## config.mk

```make
export PLATFORM = asap7
export DESIGN_NAME = adder_share_arb
export DESIGN_NICKNAME = d
export VERILOG_FILES = /design/src/rtl/adder_share_arb.sv
export SDC_FILE = /design/constraint.sdc
export NUM_CORES = 1
export LEC_CHECK = 0
export BUFFER_PORTS_ARGS = -buffer_cell BUFx2_ASAP7_75t_R
export CAP_MARGIN = 20
export CORE_AREA = 1 1 27 27.2
export CORNER = TC
export DETAILED_ROUTE_END_ITERATION = 8
export DIE_AREA = 0 0 28 28.2
export SLEW_MARGIN = 20
export SYNTH_ARGS = -nofsm -noshare
export SYNTH_HDL_FRONTEND = slang
export SYNTH_SLANG_ARGS = --single-unit
```

## constraint.sdc

```tcl
# times in ps, capacitances in fF
create_clock -name clk_i -period 900 [get_ports clk_i]
set_input_delay 225 -clock clk_i [delete_from_list [all_inputs] [get_ports clk_i]]
set_output_delay 225 -clock clk_i [all_outputs]
set_load 1 [all_outputs]
```

## src/rtl/adder_share_arb.sv

```systemverilog
// adder_share_arb: round-robin front end sharing one external adder.
// One operation in flight; responses carry the owning requester id.
module adder_share_arb #(
    parameter int NUM_REQ = 4,
    parameter int DATA_W  = 64,
    parameter int ID_W    = $clog2(NUM_REQ)
) (
    input  logic                      clk_i,
    input  logic                      rst_i,
    input  logic [NUM_REQ-1:0]        req_valid_i,
    input  logic [NUM_REQ*DATA_W-1:0] req_a_i,
    input  logic [NUM_REQ*DATA_W-1:0] req_b_i,
    output logic [NUM_REQ-1:0]        req_ready_o,
    output logic [DATA_W-1:0]         add_a_o,
    output logic [DATA_W-1:0]         add_b_o,
    input  logic [DATA_W:0]           add_sum_i,
    output logic                      rsp_valid_o,
    input  logic                      rsp_ready_i,
    output logic [ID_W-1:0]           rsp_id_o,
    output logic [DATA_W:0]           rsp_sum_o,
    output logic                      busy_o,
    output logic [31:0]               op_count_o
);

    localparam logic [1:0] IDLE = 2'd0;
    localparam logic [1:0] CALC = 2'd1;
    localparam logic [1:0] RESP = 2'd2;

    logic [1:0]         state;
    logic [ID_W-1:0]    rr_ptr;
    logic [ID_W-1:0]    op_id;
    logic [DATA_W-1:0]  op_a;
    logic [DATA_W-1:0]  op_b;

    logic               hi_found;
    logic               lo_found;
    logic [ID_W-1:0]    hi_id;
    logic [ID_W-1:0]    lo_id;
    logic               any_req;
    logic [ID_W-1:0]    grant_id;
    logic [NUM_REQ-1:0] grant_vec;
    logic [DATA_W-1:0]  sel_a;
    logic [DATA_W-1:0]  sel_b;

    // Round-robin pick: first valid at or above rr_ptr, else lowest valid.
    always_comb begin
        hi_found = 1'b0;
        lo_found = 1'b0;
        hi_id    = '0;
        lo_id    = '0;
        for (int i = 0; i < NUM_REQ; i++) begin
            if (req_valid_i[i] && !hi_found && (ID_W'(i) >= rr_ptr)) begin
                hi_found = 1'b1;
                hi_id    = ID_W'(i);
            end
            if (req_valid_i[i] && !lo_found) begin
                lo_found = 1'b1;
                lo_id    = ID_W'(i);
            end
        end
        any_req   = lo_found;
        grant_id  = hi_found ? hi_id : lo_id;
        grant_vec = NUM_REQ'(1) << grant_id;
    end

    // Operand mux for the granted requester.
    always_comb begin
        sel_a = '0;
        sel_b = '0;
        for (int i = 0; i < NUM_REQ; i++) begin
            if (grant_vec[i]) begin
                sel_a = req_a_i[i*DATA_W +: DATA_W];
                sel_b = req_b_i[i*DATA_W +: DATA_W];
            end
        end
    end

    // Grant only while idle with a live request and not in reset.
    always_comb begin
        req_ready_o = '0;
        if (state == IDLE && any_req && !rst_i) begin
            req_ready_o = grant_vec;
        end
    end

    assign add_a_o = op_a;
    assign add_b_o = op_b;
    assign busy_o  = (state != IDLE);

    // Control FSM: accept, capture adder result, hold until handshake.
    always_ff @(posedge clk_i) begin
        if (rst_i) begin
            state       <= IDLE;
            rr_ptr      <= '0;
            op_id       <= '0;
            op_a        <= '0;
            op_b        <= '0;
            rsp_valid_o <= 1'b0;
            rsp_id_o    <= '0;
            rsp_sum_o   <= '0;
            op_count_o  <= '0;
        end else begin
            case (state)
                IDLE: begin
                    if (any_req) begin
                        op_a  <= sel_a;
                        op_b  <= sel_b;
                        op_id <= grant_id;
                        state <= CALC;
                    end
                end
                CALC: begin
                    rsp_sum_o   <= add_sum_i;
                    rsp_id_o    <= op_id;
                    rsp_valid_o <= 1'b1;
                    state       <= RESP;
                end
                RESP: begin
                    if (rsp_ready_i) begin
                        rsp_valid_o <= 1'b0;
                        op_count_o  <= op_count_o + 32'd1;
                        if (op_id == ID_W'(NUM_REQ - 1)) begin
                            rr_ptr <= '0;
                        end else begin
                            rr_ptr <= op_id + 1'b1;
                        end
                        state <= IDLE;
                    end
                end
                default: begin
                    state <= IDLE;
                end
            endcase
        end
    end

endmodule

```

## asap7_excerpts/config.mk

```make
# Some lines of asap7/config.mk
# A value set with ?= is a default, which the design's own settings replace.
export DONT_USE_CELLS          = *x1p*_ASAP7* *xp*_ASAP7*
export DONT_USE_CELLS          += SDF* ICG*
export IO_PLACER_H             ?= M4
export IO_PLACER_V             ?= M5
export PLACE_DENSITY ?= 0.60
export MIN_ROUTING_LAYER       ?= M2
export MIN_CLK_ROUTING_LAYER   ?= M4
export MAX_ROUTING_LAYER       ?= M7
```

## asap7_excerpts/tech.lef

```lef
# Some lines of asap7/lef/asap7_tech_1x_201209.lef
LAYER M1
  TYPE ROUTING ;
  DIRECTION VERTICAL ;
  PITCH 0.036 ;
  WIDTH 0.018 ;
END M1
LAYER M2
  TYPE ROUTING ;
  DIRECTION HORIZONTAL ;
  WIDTH 0.018 ;
  PITCH 0.045 0.036 ;
END M2
LAYER M3
  TYPE ROUTING ;
  DIRECTION VERTICAL ;
  PITCH 0.036 ;
  WIDTH 0.018 ;
END M3
LAYER M4
  TYPE ROUTING ;
  DIRECTION HORIZONTAL ;
  PITCH 0.048 ;
  WIDTH 0.024 ;
END M4
LAYER M5
  TYPE ROUTING ;
  DIRECTION VERTICAL ;
  PITCH 0.048 ;
  WIDTH 0.024 ;
END M5
LAYER M6
  TYPE ROUTING ;
  DIRECTION HORIZONTAL ;
  PITCH 0.064 ;
  WIDTH 0.032 ;
END M6
LAYER M7
  TYPE ROUTING ;
  DIRECTION VERTICAL ;
  PITCH 0.064 ;
  WIDTH 0.032 ;
  TYPE ROUTING ;
  DIRECTION VERTICAL ;
END M7
# Some lines of asap7/lef/asap7sc7p5t_28_R_1x_220121a.lef
SITE asap7sc7p5t
  CLASS CORE ;
  SIZE 0.054 BY 0.270 ;
END asap7sc7p5t
```

## asap7_excerpts/setRC.tcl

```tcl
# Some lines of asap7/setRC.tcl
# kohm/um and fF/um, for estimates until the routed wires are extracted.
set_layer_rc -layer M2 -resistance 4.62311E-02 -capacitance 1.84542E-01
set_layer_rc -layer M3 -resistance 3.63251E-02 -capacitance 1.53955E-01
set_layer_rc -layer M4 -resistance 2.03083E-02 -capacitance 1.89434E-01
set_layer_rc -layer M5 -resistance 1.93005E-02 -capacitance 1.71593E-01
set_layer_rc -layer M6 -resistance 1.18619E-02 -capacitance 1.76146E-01
set_layer_rc -layer M7 -resistance 1.25311E-02 -capacitance 1.47030E-01
set_wire_rc -signal -resistance 3.23151E-02 -capacitance 1.73323E-01
set_wire_rc -clock -resistance 5.13971E-02 -capacitance 1.44549E-01
```

## asap7_excerpts/cells.lib

```liberty
/* An excerpt, not the whole library; the values are those that the flow read. Cells: for some kinds
   of gate, the type with the most instances after synthesis of run 1. It also covers part of the
   worst setup path after layout of run 1. Some of that path's arcs have their delay table, in full.
   The other tables are samples, cut to their first index points. All files have the units and
   conditions of the first. Everything else is left out. */
/* asap7/lib/NLDM/asap7sc7p5t_AO_RVT_TT_nldm_211120.lib.gz */
library (asap7sc7p5t_AO_RVT_TT_nldm_211120) {
  delay_model : table_lookup;
  capacitive_load_unit (1,ff);
  leakage_power_unit : "1pW";
  time_unit : "1ps";
  voltage_unit : "1V";
  nom_temperature : 25;
  nom_voltage : 0.7;
  operating_conditions (PVT_0P7V_25C) {
    process : 1;
    temperature : 25;
    voltage : 0.7;
  }
  cell (AO21x1_ASAP7_75t_R) {
    area : 0.08748;
    leakage_power () {
      value : 121.333;
    }
    pin (Y) {
      direction : output;
      function : "(A1 * A2) + (B)";
    }
    pin (A1) {
      direction : input;
      capacitance : 0.556025;
    }
    pin (A2) {
      direction : input;
      capacitance : 0.57002;
    }
    pin (B) {
      direction : input;
      capacitance : 0.570737;
    }
  }
}
/* asap7/lib/NLDM/asap7sc7p5t_INVBUF_RVT_TT_nldm_220122.lib.gz */
library (asap7sc7p5t_INVBUF_RVT_TT_nldm_211120) {
  lu_table_template (delay_template_7x7_x1) {
    variable_1 : input_net_transition;
    variable_2 : total_output_net_capacitance;
  }
  cell (BUFx2_ASAP7_75t_R) {
    area : 0.0729;
    leakage_power () {
      value : 136.426;
    }
    pin (Y) {
      direction : output;
      function : "A";
      timing () {
        related_pin : "A";
        timing_sense : positive_unate;
        timing_type : combinational;
        cell_fall (delay_template_7x7_x1) {
          index_1 ("5, 10, 20, 40, 80, 160, 320");
          index_2 ("1.44, 2.88, 5.76, 11.52, 23.04, 46.08, 92.16");
          values ( \
            "18.469, 21.5177, 26.7805, 36.4587, 55.2937, 92.8053, 167.651", \
            "20.1543, 23.2247, 28.4881, 38.1668, 57.0363, 94.5265, 169.396", \
            "23.8343, 26.8191, 32.0155, 41.7962, 60.6564, 98.2173, 173.081", \
            "30.2713, 33.4216, 38.7057, 48.4234, 67.1997, 104.667, 179.54", \
            "39.1506, 42.5447, 48.1008, 57.9234, 76.8625, 114.324, 189.127", \
            "51.4428, 55.2048, 61.1634, 71.2342, 90.1515, 127.804, 202.553", \
            "67.8243, 72.1925, 78.8022, 89.4095, 108.375, 145.638, 220.33" \
          );
        }
      }
    }
    pin (A) {
      direction : input;
      capacitance : 0.534279;
    }
  }
  cell (INVx1_ASAP7_75t_R) {
    area : 0.04374;
    leakage_power () {
      value : 51.1588;
    }
    pin (Y) {
      direction : output;
      function : "!A";
    }
    pin (A) {
      direction : input;
      capacitance : 0.619928;
    }
  }
}
/* asap7/lib/NLDM/asap7sc7p5t_SEQ_RVT_TT_nldm_220123.lib */
library (asap7sc7p5t_SEQ_RVT_TT_nldm_220123) {
  power_lut_template (passive_power_template_7x1) {
    variable_1 : input_transition_time;
  }
  cell (DFFHQNx1_ASAP7_75t_R) {
    area : 0.2916;
    leakage_power () {
      value : 229.737;
    }
    pin (QN) {
      direction : output;
      function : "IQN";
    }
    pin (CLK) {
      direction : input;
      capacitance : 0.474736;
      internal_power () {
        when : "(!D * !QN)";
        fall_power (passive_power_template_7x1) {
          index_1 ("5, 10, 20");
          values ( \
            "0.573837, 0.570405, 0.564506" \
          );
        }
      }
    }
    pin (D) {
      direction : input;
      capacitance : 0.558822;
    }
    ff (IQN,IQNN) {
      clocked_on : "CLK";
      next_state : "!D";
    }
  }
}
/* asap7/lib/NLDM/asap7sc7p5t_SIMPLE_RVT_TT_nldm_211120.lib.gz */
library (asap7sc7p5t_SIMPLE_RVT_TT_nldm_211120) {
  lu_table_template (delay_template_7x7_x1) {
    variable_1 : input_net_transition;
    variable_2 : total_output_net_capacitance;
  }
  cell (OR3x1_ASAP7_75t_R) {
    area : 0.08748;
    pin (Y) {
      direction : output;
      function : "(A) + (B) + (C)";
      timing () {
        related_pin : "C";
        timing_sense : positive_unate;
        timing_type : combinational;
        cell_rise (delay_template_7x7_x1) {
          index_1 ("5, 10, 20, 40, 80, 160, 320");
          index_2 ("0.72, 1.44, 2.88, 5.76, 11.52, 23.04, 46.08");
          values ( \
            "14.2553, 17.3658, 23.2396, 34.7111, 57.4736, 102.87, 193.593", \
            "16.0139, 19.159, 25.0419, 36.5235, 59.279, 104.677, 195.392", \
            "19.1532, 22.2542, 28.1275, 39.6234, 62.4006, 107.812, 198.546", \
            "23.645, 26.787, 32.7036, 44.2243, 67.0239, 112.446, 203.179", \
            "29.68, 32.863, 38.6719, 50.3791, 73.158, 118.585, 209.32", \
            "37.4762, 40.8174, 46.7366, 58.2082, 81.0515, 126.735, 217.438", \
            "46.9761, 50.6463, 56.7742, 68.2082, 91.0297, 136.649, 227.424" \
          );
        }
      }
    }
    pin (A) {
      direction : input;
      capacitance : 0.591509;
    }
    pin (B) {
      direction : input;
      capacitance : 0.553062;
    }
    pin (C) {
      direction : input;
      capacitance : 0.553348;
    }
  }
  cell (OR4x1_ASAP7_75t_R) {
    area : 0.10206;
    leakage_power () {
      value : 88.8269;
    }
    pin (Y) {
      direction : output;
      function : "(A) + (B) + (C) + (D)";
    }
    pin (A) {
      direction : input;
      capacitance : 0.596175;
    }
    pin (B) {
      direction : input;
      capacitance : 0.551855;
    }
    pin (C) {
      direction : input;
      capacitance : 0.547777;
    }
    pin (D) {
      direction : input;
      capacitance : 0.567232;
    }
  }
}
```

Yosys cells after proc, flatten, opt, wreduce, memory -nomap -nowiden
Index checks and enable logic that the tools add are counted.
Widths: inputs -> output; s select.
{ "word_totals": {"wordCells": 75, "ff_bits": 234, "inputBits": 584, "out_inout_bits": 233} }
{ "classes": {"addsub": 2, "n_reduce_logical": 25, "eq_ne": 5, "shift": 1, "muxes": 30, "n_lt_le_gt_ge": 3} }
{ "op_table": {"columns": ["operator", "count"], "rows": [
  ["$mux 64", 8],
  ["$add 32x1->32 const B", 1],
  ["$mux 2", 8],
  ["$logic_and 1x1->1", 11],
  ["$mux 1", 11],
  ["$reduce_and 2->1", 4],
  ["$logic_not 1->1", 7],
  ["$pmux 2 s3", 1],
  ["$eq 2x2->1 const B", 2],
  ["$ge 1x2->1 const A", 2],
  ["$mux 4", 1],
  ["$ne 2x2->1 const B", 2],
  ["$reduce_bool 2->1", 2],
  ["$shl 1x2->4 const A", 1],
  ["$add 2x1->2 const B", 1],
  ["$eq 2x1->1 const B", 1],
  ["$ge 2x2->1 const A", 1],
  ["$logic_not 2->1", 1],
  ["$pmux 1 s2", 1]
]} }

Depth between registers and ports, before layout
Gate-level depths: netlist of run 1.
{ "logic_depth": {"word_depth": 20, "ltp_mapped": 8} }

Worst setup path before layout of run 1
Ideal clock, no wire load.
{ "synth_timing": {"kind": "input port to output port", "from": "input req_valid_i[3]", "to": "output req_ready_o[0]", "t_arrival_ps": 401.5, "stages": 7, "required_ps": 675.0, "path_buffers": 3, "path_slack_ps": 273.5, "cell_sequence": "INVx1 -> OA21x2 -> AO221x1 -> BUFx3 -> BUFx3 -> BUFx2 -> AND3x1"} }
{ "synth_between": {"elab_chain_len": 5} }
{ "synth_rtl": {"columns": ["item", "line_no", "source"], "rows": [
  ["start, declared", "10", "input logic [NUM_REQ-1:0] req_valid_i,"],
  ["$logic_and 1x1->1 (on tied branches)", "56, 52", null],
  ["$mux 2, or another cell as far along", "56", "if (req_valid_i[i] && !lo_found) begin"],
  ["$mux 2 / $logic_and 1x1->1 (equally long branches)", "62, 81", null],
  ["$shl 1x2->4 / $logic_and 1x1->1 (equally long branches)", "63, 81", null],
  ["$mux 4 *", "81", "if (state == IDLE && any_req && !rst_i) begin"],
  ["end, declared", "13", "output logic [NUM_REQ-1:0] req_ready_o,"]
]} }
Every way passes the cells marked *; elsewhere a longest branch is shown, timed or not.

Worst setup path in the final report of run 1
Ends and elaborated chain as after synthesis.

The excerpt's cells in the synthesized netlist of run 1
{ "synth_cells_by_type": {"columns": ["cell", "count", "total_area_um2"], "rows": [
  ["OR4x1", 403, 41.130],
  ["BUFx2", 258, 18.808],
  ["INVx1", 242, 10.585],
  ["DFFHQNx1", 234, 68.234],
  ["AO21x1", 202, 17.671],
  ["OR3x1", 24, 2.100],
  ["other types (23)", 588, 80.219],
  ["total", 1951, 238.748]
]} }

Cell delays on the worst setup path of the routed design of run 1
With extracted wires. A load is pins plus wire; the timer also models wire resistance, so a delay can differ from the table's value at that load.
{ "layout_launch": {"kind": "input port to output port", "input_arrival_ps": 225.0} }
{ "layout_arcs": {"columns": ["cell", "arc", "edges", "input_wire_delay_ps", "input_slew_ps", "fanout", "output_load_fF", "cell_delay_ps", "out_arrival_ps"], "rows": [
  ["BUFx2", "A->Y", "fall->fall", 0.1, 0.2, 3, 2.11, 18.1, 243.2],
  ["INVx1", "A->Y", "fall->rise", 0.3, 12.1, 6, 4.53, 24.3, 267.7],
  ["AO221x2", "B1->Y", "rise->rise", 0.7, 44.1, 15, 19.34, 77.4, 345.8],
  ["OR3x1", "C->Y", "rise->rise", 2.1, 98.0, 4, 3.86, 44.2, 392.1],
  ["AND3x1", "A->Y", "rise->rise", 0.6, 39.2, 1, 0.73, 30.7, 423.4],
  ["BUFx2", "A->Y", "rise->rise", 0.1, 13.4, 1, 1.24, 19.6, 443.0]
]} }
{ "layout_capture": {"t_arrival_ps": 443.2, "required_ps": 675.0, "path_slack_ps": 231.8} }

==> results of run 1 <==
-- worst max-delay path, stage by stage --
cell and delay (ps):
BUFx2 18, INVx1 24, AO221x2 77, OR3x1 44, AND3x1 31, BUFx2 20
-- sequential cells by signal (all words and copies together), names as in the netlist --
register,cells
add_a_o,64
add_b_o,64
op_count_o,32
op_id,2
rr_ptr,2
rsp_id_o,2
rsp_sum_o,65
rsp_valid_o,1
state,2
-- cells by family (layout without fill, tap and decap cells) --
| family | count (synthesis) | in the layout | share of synthesized area |
|---|---|---|---|
| flip-flops | 234 | 234 | 0.286 |
| XOR/XNOR | 17 | 17 | 0.0115 |
| AND/OR/NAND/NOR | 627 | 627 | 0.272 |
| AO/OA/AOI/OAI | 548 | 548 | 0.299 |
| buffers and inverters | 525 | 1127 | 0.133 |
-- through the flow --
step / setup slack (ps) / power (W) / hold WS [ps] / cell area (um2) / util
final: 232 / 0.00105 / 70.3 / 299 / 0.444
after global routing: 228 / 0.00107 / 71.9 / 299 / 0.444
after CTS: 236 / 0.00104 / 70.3 / 295 / 0.439
after detailed placement: 237 / 0.000770 / 69.4 / 289 / 0.429
after global placement: 240 / 0.000768 / 70.3 / 288 / 0.428
after floorplan: 274 / 0.000660 / 67.8 / 239 / -
-- worst max path at each step --
stage	endpoint	slack, ps	cells past startpoint
floorplan	req_ready_o[0]	274	7
global placement	req_ready_o[1]	240	6
detailed placement	req_ready_o[0]	237	6
CTS	req_ready_o[0]	236	6
global route	req_ready_o[0]	228	6
finish	req_ready_o[0]	232	6
-- synth_stat cells (all sizes together) --
cell / count / share of area
AOI221: 1 / 0.00085
NOR2: 4 / 0.0015
OA31: 128 / 0.12
AND3: 21 / 0.0077
AND4: 1 / 0.00043
NAND2: 7 / 0.0028
DFFHQN: 234 / 0.29
XOR2: 1 / 0.00067
BUF: 283 / 0.088
OR3: 24 / 0.0088
AO21: 202 / 0.074
OA21: 4 / 0.0017
OA211: 200 / 0.098
INV: 242 / 0.044
XNOR2: 16 / 0.011
AO31: 1 / 0.00098
OR5: 8 / 0.0039
AND2: 20 / 0.0073
OR4: 403 / 0.17
OAI21: 8 / 0.0039
NOR3: 1 / 0.00067
OR2: 10 / 0.0037
AO221: 2 / 0.0012
AOI21: 2 / 0.00098
AND5: 128 / 0.063
-- layer usage --
metal | wire, um | GRT usage | vias up
M1 | - | - | 8664
M2 | 3350 | 0.305 | 13000
M3 | 4160 | 0.250 | 2335
M4 | 1530 | 0.0767 | 617
M5 | 926 | 0.0730 | 20
M6 | 1 | 0 | 12
M7 | 21 | 0.00198 | -
-- cell type report --
| class | count | share of cell area |
|---|---|---|
| clock buffers | 24 | 0.0218 |
| repair buffers | 858 | 0.226 |
| well taps | 241 | 0.0235 |
| multi-input cells | 1192 | 0.464 |
| inverters | 242 | 0.0356 |
| flip-flops and latches | 234 | 0.228 |
| clock inverters | 3 | 0.000731 |
-- report_power, final --
group / internal (W) / switching [W]
Sequential: 0.000366 / 0.0000108
Clock: 0.000153 / 0.000124
Combinational: 0.000198 / 0.000195
==> results.md, run 1 <==
- RR Startpoint: rr_ptr[1]
- Sequential cell area fraction in the yosys report: 0.286
- Final setup vio count: 0
- Max_cap viols: 0
- Relative slew slack: 0.101
- Core Area: 673 um2
- Worst hold endpoint: rsp_valid_o
- Worst-path clk slew: 16 ps
- Area of the multi-input gates: 139 um2
- Fmax: 1.50 GHz
- Synth warn: 1
- Ant. Diodes: 0
- Yosys reg bits: 234
- Crit path arrival time: 443 ps
- Leakage Power: 254 nW
- CP max FO: 15
- TNS Setup: 0 ps
- CTS tree: done
- Power Dens Cells: 3500 mW/mm2
- Flop-to-flop setup slack: 350 ps
- Die area: 790 um2
- Half-perimeter wire length after placement: 6860 um
- Cells after Synth: 1951
- CP Launch Type: input pin
- Unrepaired setup endpoints after global routing: no
- Port bufs: 816
- Setup crit end kind: output pin
- Worst Hold Depth: 2
- Post_cts resized: 0
- Pin count of the biggest net entering global routing: 129
- Reg-to-reg critical path endpoint: add_a_o[60]
- Max-slew violation total from the final report: 0
- Number of vias per cell: 8.82
- Dpl cells: 2758
- Post-CTS Setup Inserts: 0
- Hold_sp: rsp_valid_o
- Post-Route WL: 9990 um
- Root Buffer: BUFx8
- Tmin final: 668 ps
- Final std cells w/o fill: 2794
- Clock skew: 8.94 ps
- CTS Hold Bufs: 0
- Commonest non-fill, non-tap cells in the layout: BUFx2, OR4x1, INVx1
- Final period utilization: 0.742
- Pre-Repair DR Iteration Count: 4
- Commonest non-fill, non-tap cell in the layout: BUFx2
- Clock latency on the worst-skew pair: 88 ps
- HP Class: reg2reg
- Initial DRC count: 618
- RePlAce Congestion: 0.606
- Vias: 24600
- Nets: 3128
- Register area: 68.2 um2
- Starting density of the core: 0.355
- Vias in the first global route: 22300
- Final Hold Vio Count: 0
- Wire per inst: 3.57 um
- Mean post-synth cell area: 0.122 um2
- Area Growth Syn to Fin: 25.3%
- Drt drc: 0
- Crit. Startpoint: req_valid_i[3]
- Row Count: 96
- Tightest Pin Transition: 288 ps
- Synth Cell Area: 239 um2
- Fill cells: 3490
- Synth unique cells: 29
- GRT Total Usage: 0.142
- Post-route ant nets: 0
- Max clock buf depth: 3
- H-tree depth: 1
- Share of layout cells above drive strength 1: 0.498
- R2r worst-path depth: 8
- Max VDD drop: 1.75 mV
- Die extent in x: 28 um
- First-pass GRT wire length: 14100 um
- Gr ovfl total: 0
- Num ports: 817
- Outcome: completed
- Critical path class: in2out
- Die height: 28.2 um
- Critical path data required time: 675 ps
- Total CTS buffers: 16
- Synth Net Count: 2535
- Clk sinks: 234
No activity file was read; power rests on OpenSTA's default activity.
==> run 2: changes to the inputs <==
--- a/config.mk
+++ b/config.mk
@@ -7,10 +7,10 @@
 export LEC_CHECK = 0
 export BUFFER_PORTS_ARGS = -buffer_cell BUFx2_ASAP7_75t_R
 export CAP_MARGIN = 20
-export CORE_AREA = 1 1 27 27.2
+export CORE_AREA = 1 1 27.1 27.3
 export CORNER = TC
 export DETAILED_ROUTE_END_ITERATION = 8
-export DIE_AREA = 0 0 28 28.2
+export DIE_AREA = 0 0 28.1 28.3
 export SLEW_MARGIN = 20
 export SYNTH_ARGS = -nofsm -noshare
 export SYNTH_HDL_FRONTEND = slang
==> constraint.sdc (replaced) <==
# times in ps, capacitances in fF
create_clock -name clk_i -period 569 [get_ports clk_i]
set_input_delay 142.25 -clock clk_i [delete_from_list [all_inputs] [get_ports clk_i]]
set_output_delay 142.25 -clock clk_i [all_outputs]
set_load 1 [all_outputs]
==> run 2 against run 1 <==
Final cell count rose by 0.61%. Sequential cell count unchanged. Clock power grew 49%. Power up 57%. Final area rose by 1.2%. Worst setup slack worse by 200 ps. Clock-buffer cell count fell by 3. Combinational power increased by 61%. Die area rose by 0.71%. Largest power group unchanged. Sequential share of layout area down 0.27 points. Critical path depth up 1. Via count fell by 0.66%.
==> results.md, run 2 (synthesis results as in run 1) <==
- Total CTS buffers: 16
- Gr ovfl total: 0
- Starting density of the core: 0.350
- Die extent in x: 28.1 um
- Clock skew: 8.93 ps
- Outcome: completed
- Final period utilization: 0.938
- Port bufs: 816
- Number of vias per cell: 8.71
- Wire per inst: 3.53 um
- M2 WL: 3330 um
- Post_cts resized: 0
- Final std cells w/o fill: 2811
- Crit path arrival time: 606 ps
- Commonest non-fill, non-tap cells in the layout: BUFx2, OR4x1, INVx1
- Total power: 0.00164 W
- Fmax: 1.87 GHz
- Drt drc: 0
- Crit path top cell by count: BUFx24
- Critical path class: reg2reg
- Half-perimeter wire length after placement: 6790 um
- Pin count of the biggest net entering global routing: 198
- Worst-path clk slew: 16 ps
- Post-CTS Setup Inserts: 0
- CP max FO: 76
- Tightest Pin Transition: 305 ps
- Nets: 3142
- Max stage delay on crit path: 75 ps
- Critical path data required time: 641 ps
- Clk sinks: 234
- WL M4: 1510 um
- Fill cells: 3513
- Post-Route WL: 9930 um
- Max-slew violation total from the final report: 0
- Post-route ant nets: 0
- Max VDD drop: 2.91 mV
- Clock latency on the worst-skew pair: 88 ps
- Largest register FFs: 65
- Vias: 24500
- Slowest stage cell on the critical path: OA31x2
- Max Used Layer: M7
- Final setup vio count: 0
- Share of layout cells above drive strength 1: 0.501
- Vias in the first global route: 22200
- Root Buffer: BUFx8
- Num ports: 817
- TNS Setup: 0 ps
- CP delay by family, top: buffers and inverters
- Area Growth Syn to Fin: 26.8%
- HP Class: reg2reg
- Power Dens Cells: 5430 mW/mm2
- Leakage Power: 262 nW
- CP cell instances: INVx1 > AND4x1 > BUFx24 > BUFx24 > OA31x2 > OR4x1 > AND5x1
- CTS Hold Bufs: 0
- CP Launch Type: flop
- Commonest non-fill, non-tap cell in the layout: BUFx2
- Die area: 795 um2
- H-tree depth: 1
- Relative slew slack: 0.0481
- Core Area: 682 um2
- RePlAce Congestion: 0.614
- Initial DRC count: 486
- CTS tree: done
- Largest reg by FF count: rsp_sum_o
- Tmin final: 534 ps
- First-pass GRT wire length: 14000 um
- Row Count: 97
- Max_cap viols: 0
- Die height: 28.3 um
- Unrepaired setup endpoints after global routing: no
- Setup crit end kind: flop
- Pre-Repair DR Iteration Count: 4
- M3 wire length: 4150 um
- Ant. Diodes: 0
- Dpl cells: 2767
- GRT Total Usage: 0.141
- Bufs and invs on worst path: 3
- Max clock buf depth: 3
- Final Hold Vio Count: 0
run 2: cell types whose count changed in the layout (fill, tap and decap cells not counted):
cell     change
BUFx6f      +12
BUFx3        -4
BUFx10       -3
BUFx16f      +3
BUFx24       +3
INVx3        +3
BUFx4f       -2
BUFx12f      +1
BUFx2        +1
INVx5        +1
run 2: path summary, 6_finish.rpt:
path	endpoint	depth (start not counted)	startpoint	slack, ps
setup reg to reg	add_b_o[19]	7	rr_ptr[1]	35
hold reg to reg	rsp_valid_o	2	rsp_valid_o	70
setup / recovery	add_b_o[19]	7	rr_ptr[1]	35
hold / removal	rsp_valid_o	2	rsp_valid_o	70
run 2: metal layers:
metal | GRT usage | vias to the layer above
M7 | 0.00218 | -
M6 | 0 | 4
M5 | 0.0718 | 8
M4 | 0.0712 | 604
M3 | 0.250 | 2324
M2 | 0.302 | 12800
M1 | - | 8695
run 2: cell type report:
| class | count | area (um2) | share of cell area |
|---|---|---|---|
| clock inverter | 7 | 0.539 | 0.00178 |
| tap | 243 | 7.09 | 0.0234 |
| sequential | 234 | 68.2 | 0.225 |
| timing repair buffer | 872 | 71.6 | 0.237 |
| clock buffer | 21 | 5.72 | 0.0189 |
| multi-input combinational | 1192 | 139 | 0.459 |
| inverter | 242 | 10.6 | 0.0352 |
run 2: where the power goes:
part / internal [W] / switching, W
registers: 0.000578 / 0.0000172
logic: 0.000326 / 0.000310
clock network: 0.000216 / 0.000196
run 2: worst register-to-register path, stage by stage, from the launching register on:
cell and delay (ps):
DFFHQNx1 72, INVx1 30, AND4x1 47, BUFx24 34
BUFx24 111, OA31x2 162, OR4x1 22, AND5x1 40
run 2: through the flow:
| stage | hold WS [ps] | area [um2] | util | worst slack [ps] |
|---|---|---|---|---|
| detailed placement | 69.5 | 290 | 0.426 | 104 |
| floorplan | 67.8 | 239 | - | 108 |
| finish | 69.6 | 303 | 0.444 | 35.1 |
| global route | 71.4 | 303 | 0.444 | 48.1 |
| global placement | 70.1 | 290 | 0.426 | 108 |
| CTS | 69.8 | 296 | 0.435 | 104 |
